===== config.mk =====
export PLATFORM = asap7
export DESIGN_NAME = audio_sample_fifo
export DESIGN_NICKNAME = d
export VERILOG_FILES = /design/src/rtl/audio_sample_fifo.sv
export SDC_FILE = /design/constraint.sdc
export NUM_CORES = 1
export LEC_CHECK = 0
export BUFFER_PORTS_ARGS = -buffer_cell BUFx2_ASAP7_75t_R
export CORE_MARGIN = 1
export CORE_UTILIZATION = 50
export CORNER = BC
export DETAILED_ROUTE_END_ITERATION = 16
export PLACE_DENSITY = 0.67
export REMOVE_ABC_BUFFERS = 1
export SLEW_MARGIN = 20
export SYNTH_ARGS = -nofsm -noshare
export SYNTH_HDL_FRONTEND = slang
export SYNTH_SLANG_ARGS = --single-unit

===== constraint.sdc =====
# times in ps, capacitances in fF
create_clock -name clk -period 290 [get_ports clk]
set_clock_uncertainty 15 [all_clocks]
set_input_delay 72.5 -clock clk [delete_from_list [all_inputs] [get_ports clk]]
set_output_delay 72.5 -clock clk [all_outputs]
set_load 2 [all_outputs]

===== src/rtl/audio_sample_fifo.sv =====
// Sample FIFO and sample-rate strobe generator that feeds the sigma-delta DAC.
// Define AUDIO_FIFO_IRQ_EN to add the registered low-water / underrun irq output.
//
// Push handshake: a word is accepted on any clk edge where wr_valid && wr_ready.
// wr_ready is held low during reset and whenever the FIFO is full.
// There is no combinational path from wr_valid to wr_ready.
module audio_sample_fifo #(
    parameter int BITDEPTH        = 12,
    parameter int FIFO_DEPTH_LOG2 = 4,
    parameter int DIV_WIDTH       = 16,
    parameter int LOW_WATER       = 4
) (
    input  logic                       clk,
    input  logic                       rst_n,
    input  logic                       enable,
    input  logic [DIV_WIDTH-1:0]       divider,
    input  logic [BITDEPTH-1:0]        wr_data,
    input  logic                       wr_valid,
    output logic                       wr_ready,
    output logic [FIFO_DEPTH_LOG2:0]   level,
    output logic                       underrun,
    input  logic                       underrun_clr,
    output logic [BITDEPTH-1:0]        pcm,
    output logic                       sample_clock
`ifdef AUDIO_FIFO_IRQ_EN
    ,
    output logic                       irq
`endif
);

    localparam int LVL_W = FIFO_DEPTH_LOG2 + 1;
    localparam int DEPTH = 2 ** FIFO_DEPTH_LOG2;
    localparam logic [LVL_W-1:0]     FULL_LEVEL = LVL_W'(DEPTH);
    localparam logic [BITDEPTH-1:0]  MIDSCALE   = BITDEPTH'(1) << (BITDEPTH - 1);
    localparam logic [DIV_WIDTH-1:0] MIN_DIV    = DIV_WIDTH'(3);

    logic [BITDEPTH-1:0]        mem [DEPTH];
    logic [FIFO_DEPTH_LOG2-1:0] wr_ptr;
    logic [FIFO_DEPTH_LOG2-1:0] rd_ptr;

    logic [DIV_WIDTH-1:0] cnt;
    logic [DIV_WIDTH-1:0] cur_div;
    logic [DIV_WIDTH-1:0] eff_div;
    logic                 tick_d;

    logic full;
    logic empty;
    logic push;
    logic tick;
    logic pop;
    logic sc_clear;

    assign full     = (level == FULL_LEVEL);
    assign empty    = (level == '0);
    assign wr_ready = rst_n && !full;
    assign push     = wr_valid && wr_ready;
    assign tick     = enable && (cnt == '0);
    assign pop      = tick && !empty;
    assign eff_div  = (divider < MIN_DIV) ? MIN_DIV : divider;

    // Low phase starts on the edge where the counter lands on half the period
    // latched at the last reload, so a mid-period divider change cannot glitch it.
    assign sc_clear = (cnt != '0) && ((cnt - DIV_WIDTH'(1)) == (cur_div >> 1));

    always_ff @(posedge clk) begin
        if (push) begin
            mem[wr_ptr] <= wr_data;
        end
    end

    always_ff @(posedge clk) begin
        if (!rst_n) begin
            wr_ptr <= '0;
            rd_ptr <= '0;
            level  <= '0;
        end else begin
            if (push) begin
                wr_ptr <= wr_ptr + 1'b1;
            end
            if (pop) begin
                rd_ptr <= rd_ptr + 1'b1;
            end
            case ({push, pop})
                2'b10:   level <= level + 1'b1;
                2'b01:   level <= level - 1'b1;
                default: level <= level;
            endcase
        end
    end

    always_ff @(posedge clk) begin
        if (!rst_n) begin
            cnt     <= '0;
            cur_div <= MIN_DIV;
            tick_d  <= 1'b0;
        end else if (!enable) begin
            cnt    <= '0;
            tick_d <= 1'b0;
        end else begin
            tick_d <= tick;
            if (tick) begin
                cnt     <= eff_div;
                cur_div <= eff_div;
            end else begin
                cnt <= cnt - DIV_WIDTH'(1);
            end
        end
    end

    // sample_clock rises one edge after pcm is updated, giving the DAC a full
    // clk of setup on the held sample.
    always_ff @(posedge clk) begin
        if (!rst_n) begin
            sample_clock <= 1'b0;
        end else if (!enable) begin
            sample_clock <= 1'b0;
        end else if (tick_d) begin
            sample_clock <= 1'b1;
        end else if (sc_clear) begin
            sample_clock <= 1'b0;
        end
    end

    always_ff @(posedge clk) begin
        if (!rst_n) begin
            pcm      <= MIDSCALE;
            underrun <= 1'b0;
        end else begin
            if (pop) begin
                pcm <= mem[rd_ptr];
            end
            if (tick && empty) begin
                underrun <= 1'b1;
            end else if (underrun_clr) begin
                underrun <= 1'b0;
            end
        end
    end

`ifdef AUDIO_FIFO_IRQ_EN
    always_ff @(posedge clk) begin
        if (!rst_n) begin
            irq <= 1'b0;
        end else begin
            irq <= enable && ((level <= LVL_W'(LOW_WATER)) || underrun);
        end
    end
`endif

endmodule


==> flow_metrics.env, run 1 <==
export IMPL_ir_drop_worst_case_vdd_mv=6.18
export IMPL_layout_drive_gt1_share_pct=27.6
export IMPL_initial_core_util_pct=51.0
export IMPL_cp_num_buf_inv=1
export IMPL_path_clk_slew_ps=13
export IMPL_power_sequential_fraction_pct=41.1
export IMPL_static_leakage_power_uw=0.133
export IMPL_layout_nets=1511
export IMPL_post_syn_area_um2=179
export IMPL_ff2ff_setup_slack_ps=18
export IMPL_num_antenna_cells=0
export IMPL_areaGrowthSynthToFinish_pct=6.93
export IMPL_design_portCount=53
export IMPL_yosysWarnings=1
export IMPL_cp_data_arrival_time_ps=186
export IMPL_run_status="complete, no violations"
export IMPL_dr_drc_count=0
export IMPL_final_max_slew_violation_count=0
export IMPL_worst_endpoint_required_ps=203
export IMPL_htree_levels=1
export IMPL_wirelength_um=3770
export IMPL_slowest_delay_ps=47
export IMPL_placement_io_buffers=52
export IMPL_synth_largest_area_cell="DFFHQNx1_ASAP7_75t_R"
export IMPL_clkPwrFrac_pct=28.1
export IMPL_timing_hold_violations_final=0
export IMPL_ys_types=41
export IMPL_max_transition_margin_pct=59.6
export IMPL_clkSinkCount=251
export IMPL_via_count=12400
export IMPL_chipWidth_um=20.9
export IMPL_synthDominantCellAreaShare_pct=40.8
export IMPL_setup_repair_after_global_routing_missed_its_margin="false"
export IMPL_worst_path_max_delay_cell="DFFHQNx1_ASAP7_75t_R"
export IMPL_synth_ff_latch_count=251
export IMPL_async_flop_share_pct=0
export IMPL_synth_main_ff_cell="DFFHQNx1_ASAP7_75t_R"
export IMPL_grt_overflow_total=0
export IMPL_crit_path_end_kind="primary output"
export IMPL_syn_area_per_cell_um2=0.125
export IMPL_gp_congestion=0.566
export IMPL_share_of_synthesized_area_occupied_by_flip_flops_and_latches_pct=40.8
export IMPL_first_pass_iters=4
export IMPL_floorplan_rows=69
export IMPL_synth_commonest_cells="251 x DFFHQNx1_ASAP7_75t_R, 186 x AO21x1_ASAP7_75t_R, 163 x NOR2x1_ASAP7_75t_R, 145 x INVx1_ASAP7_75t_R, 134 x NAND2x1_ASAP7_75t_R"
export IMPL_cap_viol_max_count=0
export IMPL_clock_root_buffer="BUFx4_ASAP7_75t_R"
export IMPL_fin_crit_sh_pct=94.3
export IMPL_worst_hold_path_type="in -> reg"
export IMPL_worst_slew_pin_slew_ps=129
export IMPL_critPathLaunchType="flop"
export IMPL_critical_path_cell_chain="AND4x2 > AOI21x1 > BUFx2"
export IMPL_power_share_combinational_pct=30.8
export IMPL_dp_hpwl_um=2450
export IMPL_power_density_over_the_cells_nw_per_um2=21000
export IMPL_drt_wirelength_per_cell_um=2.31
export IMPL_finalSetupViolations=0
export IMPL_tritoncts_num_buffers=30
export IMPL_insertion_delay_ps=78
export IMPL_largest_net_degree_at_the_start_of_global_routing=82
export IMPL_die_area_um2=439
export IMPL_first_global_vias=10900
export IMPL_synth_area_leaders="DFFHQNx1_ASAP7_75t_R 41%, AO21x1_ASAP7_75t_R 9.1%, NOR2x1_ASAP7_75t_R 7.9%"
export IMPL_holdWs_ps=7.00
export IMPL_sequential_cell_area_um2=73.2
export IMPL_all_layer_gr_usage_pct=10.3
export IMPL_synth_cells=1441
export IMPL_fillers=1866
export IMPL_critical_path_max_fanout=4
export IMPL_first_pass_grt_wire_length_um=5750
export IMPL_vias_per_cell=7.57
export IMPL_ant_nets=0
export IMPL_power_switching_share_pct=28.8
export IMPL_multiInputGateArea_um2=90.3
export IMPL_path_delay_family="flip-flops"
export IMPL_crit_path_category="reg -> out"
export IMPL_die_h_um=20.9
export IMPL_cts_repair_timing_setup_buffer_count=0
export IMPL_drt_initial_drc_count=258
export IMPL_tritoncts="done"
export IMPL_fmax_ghz=3.66
export IMPL_netSwitchingPower_uw=1160
export IMPL_finalCriticalPeriod_ps=273
export IMPL_cell_internal_pwr_uw=2870
export IMPL_totalPowerFinal_uw=4040
export IMPL_cts_max_path_buffers=3
export IMPL_post_synth_top_count_cell="DFFHQNx1_ASAP7_75t_R"
export IMPL_fp_coreArea_um2=352
worst register-to-register path, stage delays in order, from the launching register on:
cell and delay, ps:
DFFHQNx1_ASAP7_75t_R 47, AND4x2_ASAP7_75t_R 36, AOI211x1_ASAP7_75t_R 37, AND3x2_ASAP7_75t_R 29, BUFx3_ASAP7_75t_R 23, NAND2x1_ASAP7_75t_R 46, AO21x1_ASAP7_75t_R 27
per-layer routing:
layer  wire (um)  track usage [%]  vias up
M3          1840             21.1      599
M4           305             1.88       70
M2          1550             25.3     6831
M5            73             1.45        0
M1             -                -     4868
M7             0                0        -
M6             0                0        0
worst paths after layout:
check	from	to	depth (start not counted)
max reg2reg	level[3]$_SDFFE_PN0P_	mem[3][11]$_DFFE_PP_	6
max	level[3]$_SDFFE_PN0P_	wr_ready	3
min reg2reg	underrun$_SDFFE_PN0P_	underrun$_SDFFE_PN0P_	2
min	underrun_clr	underrun$_SDFFE_PN0P_	4
flip-flops by register name, summed over array words and instances, names as in the netlist:
| name | cells |
|---|---|
| mem | 192 |
| cnt | 16 |
| cur_div | 15 |
| pcm | 12 |
| level | 5 |
| rd_ptr | 4 |
| wr_ptr | 4 |
| sample_clock | 1 |
| tick_d | 1 |
| underrun | 1 |
cells by family (layout without fill, tap and decap cells):
logic type	count (synthesis)	after routing	synth area share [%]
compound gates	369	369	20.7
xor+xnor	28	28	2.52
fa+ha+maj	1	1	0.114
buf+inv	261	315	8.89
flops	251	251	40.8
simple gates	531	531	26.9
cell usage in the layout, fill, tap and decap left out, types with 3 or more instances in the layout:
cell type,instances
AND2x2_ASAP7_75t_R,39
BUFx4_ASAP7_75t_R,3
OA211x2_ASAP7_75t_R,103
OA21x2_ASAP7_75t_R,42
AND4x1_ASAP7_75t_R,10
XNOR2x2_ASAP7_75t_R,24
AO21x1_ASAP7_75t_R,186
DFFHQNx1_ASAP7_75t_R,249
BUFx12_ASAP7_75t_R,4
NOR2x1_ASAP7_75t_R,163
INVx1_ASAP7_75t_R,145
OR3x1_ASAP7_75t_R,68
BUFx2_ASAP7_75t_R,68
AO221x1_ASAP7_75t_R,5
OR4x1_ASAP7_75t_R,7
BUFx8_ASAP7_75t_R,27
AND5x2_ASAP7_75t_R,4
BUFx4f_ASAP7_75t_R,4
AOI21x1_ASAP7_75t_R,7
AO21x2_ASAP7_75t_R,12
BUFx6f_ASAP7_75t_R,12
AND3x1_ASAP7_75t_R,85
BUFx3_ASAP7_75t_R,49
AO32x1_ASAP7_75t_R,3
NAND2x1_ASAP7_75t_R,134
OAI21x1_ASAP7_75t_R,6
OR5x1_ASAP7_75t_R,4
AND2x4_ASAP7_75t_R,4
AND5x1_ASAP7_75t_R,3
repair_timing:
action,CTS,global route
hold buffers,3,2
endpoints found under the hold margin,3,4
resized for setup,0,0
stage by stage:
step                instance area [um2]  utilization (%)  instances  setup WS [ps]  TNS [ps]
floorplan                           170                -       1327           -333     -4468
global placement                    184             52.2       1578           3.13         0
detailed placement                  184             52.2       1578           2.17         0
CTS                                 192             54.4       1631           14.5         0
global route                        192             54.5       1633           7.95         0
finish                              192             54.5       1633           16.5         0
layout make-up:
type,count,area share (%)
sequential,251,38.2
timing repair buffer,118,5.31
clock buffer,50,4.00
multi-input combinational,929,47.1
inverter,147,3.37
tap,138,2.10
power groups by stage:
stage / registers [uW] / logic [uW] / clock network, uW
after floorplan: 1750 / 964 / 0
after detailed placement: 1700 / 1230 / 0
after CTS: 1660 / 1240 / 1140
final: 1660 / 1240 / 1140
after global placement: 1700 / 1230 / 0
after global routing: 1670 / 1290 / 1190
Power figures use the tool's default switching activity.
==> run 2, diff against run 1 <==
--- a/config.mk
+++ b/config.mk
@@ -7,10 +7,12 @@
 export LEC_CHECK = 0
 export BUFFER_PORTS_ARGS = -buffer_cell BUFx2_ASAP7_75t_R
 export CORE_MARGIN = 1
-export CORE_UTILIZATION = 50
+export CORE_UTILIZATION = 56
 export CORNER = BC
+export CTS_CLUSTER_SIZE = 14
 export DETAILED_ROUTE_END_ITERATION = 16
-export PLACE_DENSITY = 0.67
+export MAX_ROUTING_LAYER = M5
+export PLACE_DENSITY = 0.74
 export REMOVE_ABC_BUFFERS = 1
 export SLEW_MARGIN = 20
 export SYNTH_ARGS = -nofsm -noshare
==> flow_metrics.env, run 2 (synthesized netlist as in run 1, its figures left out) <==
export IMPL_placement_io_buffers=52
export IMPL_gp_congestion=0.617
export IMPL_holdWs_ps=4.42
export IMPL_drt_wirelength_per_cell_um=2.22
export IMPL_crit_path_category="reg -> reg"
export IMPL_first_pass_iters=4
export IMPL_totalNegativeSetupSlack_ps=0
export IMPL_largest_net_degree_at_the_start_of_global_routing=56
export IMPL_regToRegEndpoint="pcm[1]$_SDFFE_PN0P_"
export IMPL_cp_data_arrival_time_ps=324
export IMPL_design_portCount=53
export IMPL_static_leakage_power_uw=0.132
export IMPL_worstHoldPathCells=2
export IMPL_timing_hold_violations_final=0
export IMPL_htree_levels=1
export IMPL_worst_hold_path_type="in -> reg"
export IMPL_ant_nets=0
export IMPL_chipWidth_um=19.9
export IMPL_min_delay_worst_endpoint="cur_div[15]$_SDFFE_PN0P_"
export IMPL_critPathLaunch="rd_ptr[0]$_SDFFE_PN0P_"
export IMPL_max_transition_margin_pct=59.9
export IMPL_via_count=12100
export IMPL_worst_endpoint_required_ps=341
export IMPL_min_from="divider[15]"
export IMPL_final_max_slew_violation_count=0
export IMPL_largest_reg_flops=192
export IMPL_grt_overflow_total=0
export IMPL_critical_path_max_fanout=55
export IMPL_tritoncts_num_buffers=28
export IMPL_finalSetupViolations=0
export IMPL_layout_drive_gt1_share_pct=27.0
export IMPL_power_density_over_the_cells_nw_per_um2=20400
export IMPL_slowest_delay_ps=64
export IMPL_num_antenna_cells=0
export IMPL_mostFrequentLayoutCell="DFFHQNx1_ASAP7_75t_R"
export IMPL_layout_top_registers="mem: 192 flops, cnt: 16 flops, cur_div: 15 flops"
export IMPL_cap_viol_max_count=0
export IMPL_finalCriticalPeriod_ps=273
export IMPL_clock_root_buffer="BUFx4_ASAP7_75t_R"
export IMPL_first_pass_grt_wire_length_um=5580
export IMPL_floorplan_rows=65
export IMPL_critPathLaunchType="flop"
export IMPL_tritoncts="done"
export IMPL_all_layer_gr_usage_pct=14.2
export IMPL_placed_area_um2=183
export IMPL_clkSinkCount=251
export IMPL_rr_worst_depth=7
export IMPL_layout_nets=1501
export IMPL_setup_repair_after_global_routing_missed_its_margin="false"
export IMPL_worst_slew_pin_slew_ps=128
export IMPL_run_status="complete, no violations"
export IMPL_vias_per_cell=7.47
export IMPL_die_h_um=19.9
export IMPL_post_route_cell_area_um2=190
export IMPL_path_delay_family="simple AND/OR/NAND/NOR gates"
export IMPL_fin_crit_sh_pct=94.1
export IMPL_fmax_ghz=3.66
export IMPL_dp_hpwl_um=2380
export IMPL_most_common_layout_cells="249 x DFFHQNx1_ASAP7_75t_R, 186 x AO21x1_ASAP7_75t_R, 163 x NOR2x1_ASAP7_75t_R"
export IMPL_fp_coreArea_um2=313
export IMPL_wirelength_um=3580
export IMPL_critical_path_reg2reg_startpoint="rd_ptr[0]$_SDFFE_PN0P_"
export IMPL_max_flop_register="mem"
export IMPL_critical_path_depth=7
export IMPL_cp_num_buf_inv=1
export IMPL_areaGrowthSynthToFinish_pct=5.87
export IMPL_worst_path_max_delay_cell="DFFHQNx3_ASAP7_75t_R"
export IMPL_path_clk_slew_ps=13
export IMPL_ir_drop_worst_case_vdd_mv=4.59
export IMPL_crit_path_end_kind="flop"
export IMPL_insertion_delay_ps=76
export IMPL_ff2ff_setup_slack_ps=17
export IMPL_postCtsResizedCells=0
export IMPL_critical_path_cell_chain="BUFx6f > NAND2x1 > OA211x2 > OR3x1 > AND3x1 > OR3x1 > AND3x1"
export IMPL_drt_initial_drc_count=308
export IMPL_die_area_um2=396
export IMPL_initial_core_util_pct=57.4
export IMPL_layout_setup_ws_ps=17.0
export IMPL_dr_drc_count=0
export IMPL_cts_max_path_buffers=3
export IMPL_pre_cts_slack_ps=1.87
export IMPL_first_global_vias=11000
-- run 2: changes by cell type in the layout (fill, tap and decap cells not counted) --
cell / delta
BUFx6f_ASAP7_75t_R: -3
BUFx4f_ASAP7_75t_R: +3
BUFx3_ASAP7_75t_R: -3
BUFx12_ASAP7_75t_R: -4
BUFx2_ASAP7_75t_R: -3
BUFx8_ASAP7_75t_R: -1
-- run 2: stage by stage --
step	std cells	power (uW)	utilization, %
after detailed placement	1565	2920	58.6
after floorplan	1327	2720	-
after global placement	1565	2920	58.6
after global routing	1614	3980	60.7
final	1614	3880	60.7
after CTS	1614	3880	60.7
-- run 2: what timing repair did --
item | CTS | global route
setup buffers | 0 | 0
endpoints found under the hold margin | 2 | 0
hold buffers | 2 | 0
-- run 2: layout make-up --
class                   count  area, um2
flip-flops and latches    251       73.2
well taps                 130       3.79
repair buffers            110       9.71
clock buffers              47       6.47
inverters                 147       6.46
multi-input cells         929       90.3
fillers                  1654        123
-- run 2: power by group --
| group | internal [uW] | leakage (uW) | switching [uW] |
|---|---|---|---|
| Combinational | 658 | 0.0906 | 565 |
| Clock | 536 | 0.00527 | 457 |
| Sequential | 1550 | 0.0357 | 116 |
-- run 2: worst reg2reg max path, delay by kind of cell, from the launching register on --
family,cells,stage delay [ps]
simple gates,5,132
compound gates,1,23
buf+inv,1,30
flops,1,64
-- run 2: worst max path at each step --
stage | slack [ps] | to
floorplan | -333 | pcm[9]$_SDFFE_PN0P_
global placement | 3 | level[4]$_SDFFE_PN0P_
detailed placement | 2 | level[4]$_SDFFE_PN0P_
CTS | 17 | wr_ready
global route | 11 | wr_ready
finish | 17 | pcm[1]$_SDFFE_PN0P_
-- run 2: per-layer routing --
| metal | vias to the layer above | wire length, um | share of wire [%] | track usage [%] |
|---|---|---|---|---|
| M4 | 61 | 322 | 9.0 | 1.85 |
| M6 | 0 | 0 | 0 | - |
| M2 | 6573 | 1390 | 39 | 25.9 |
| M1 | 4845 | - | - | - |
| M5 | 0 | 73 | 2.0 | 1.71 |
| M7 | - | 0 | 0 | - |
| M3 | 573 | 1790 | 50 | 23.3 |
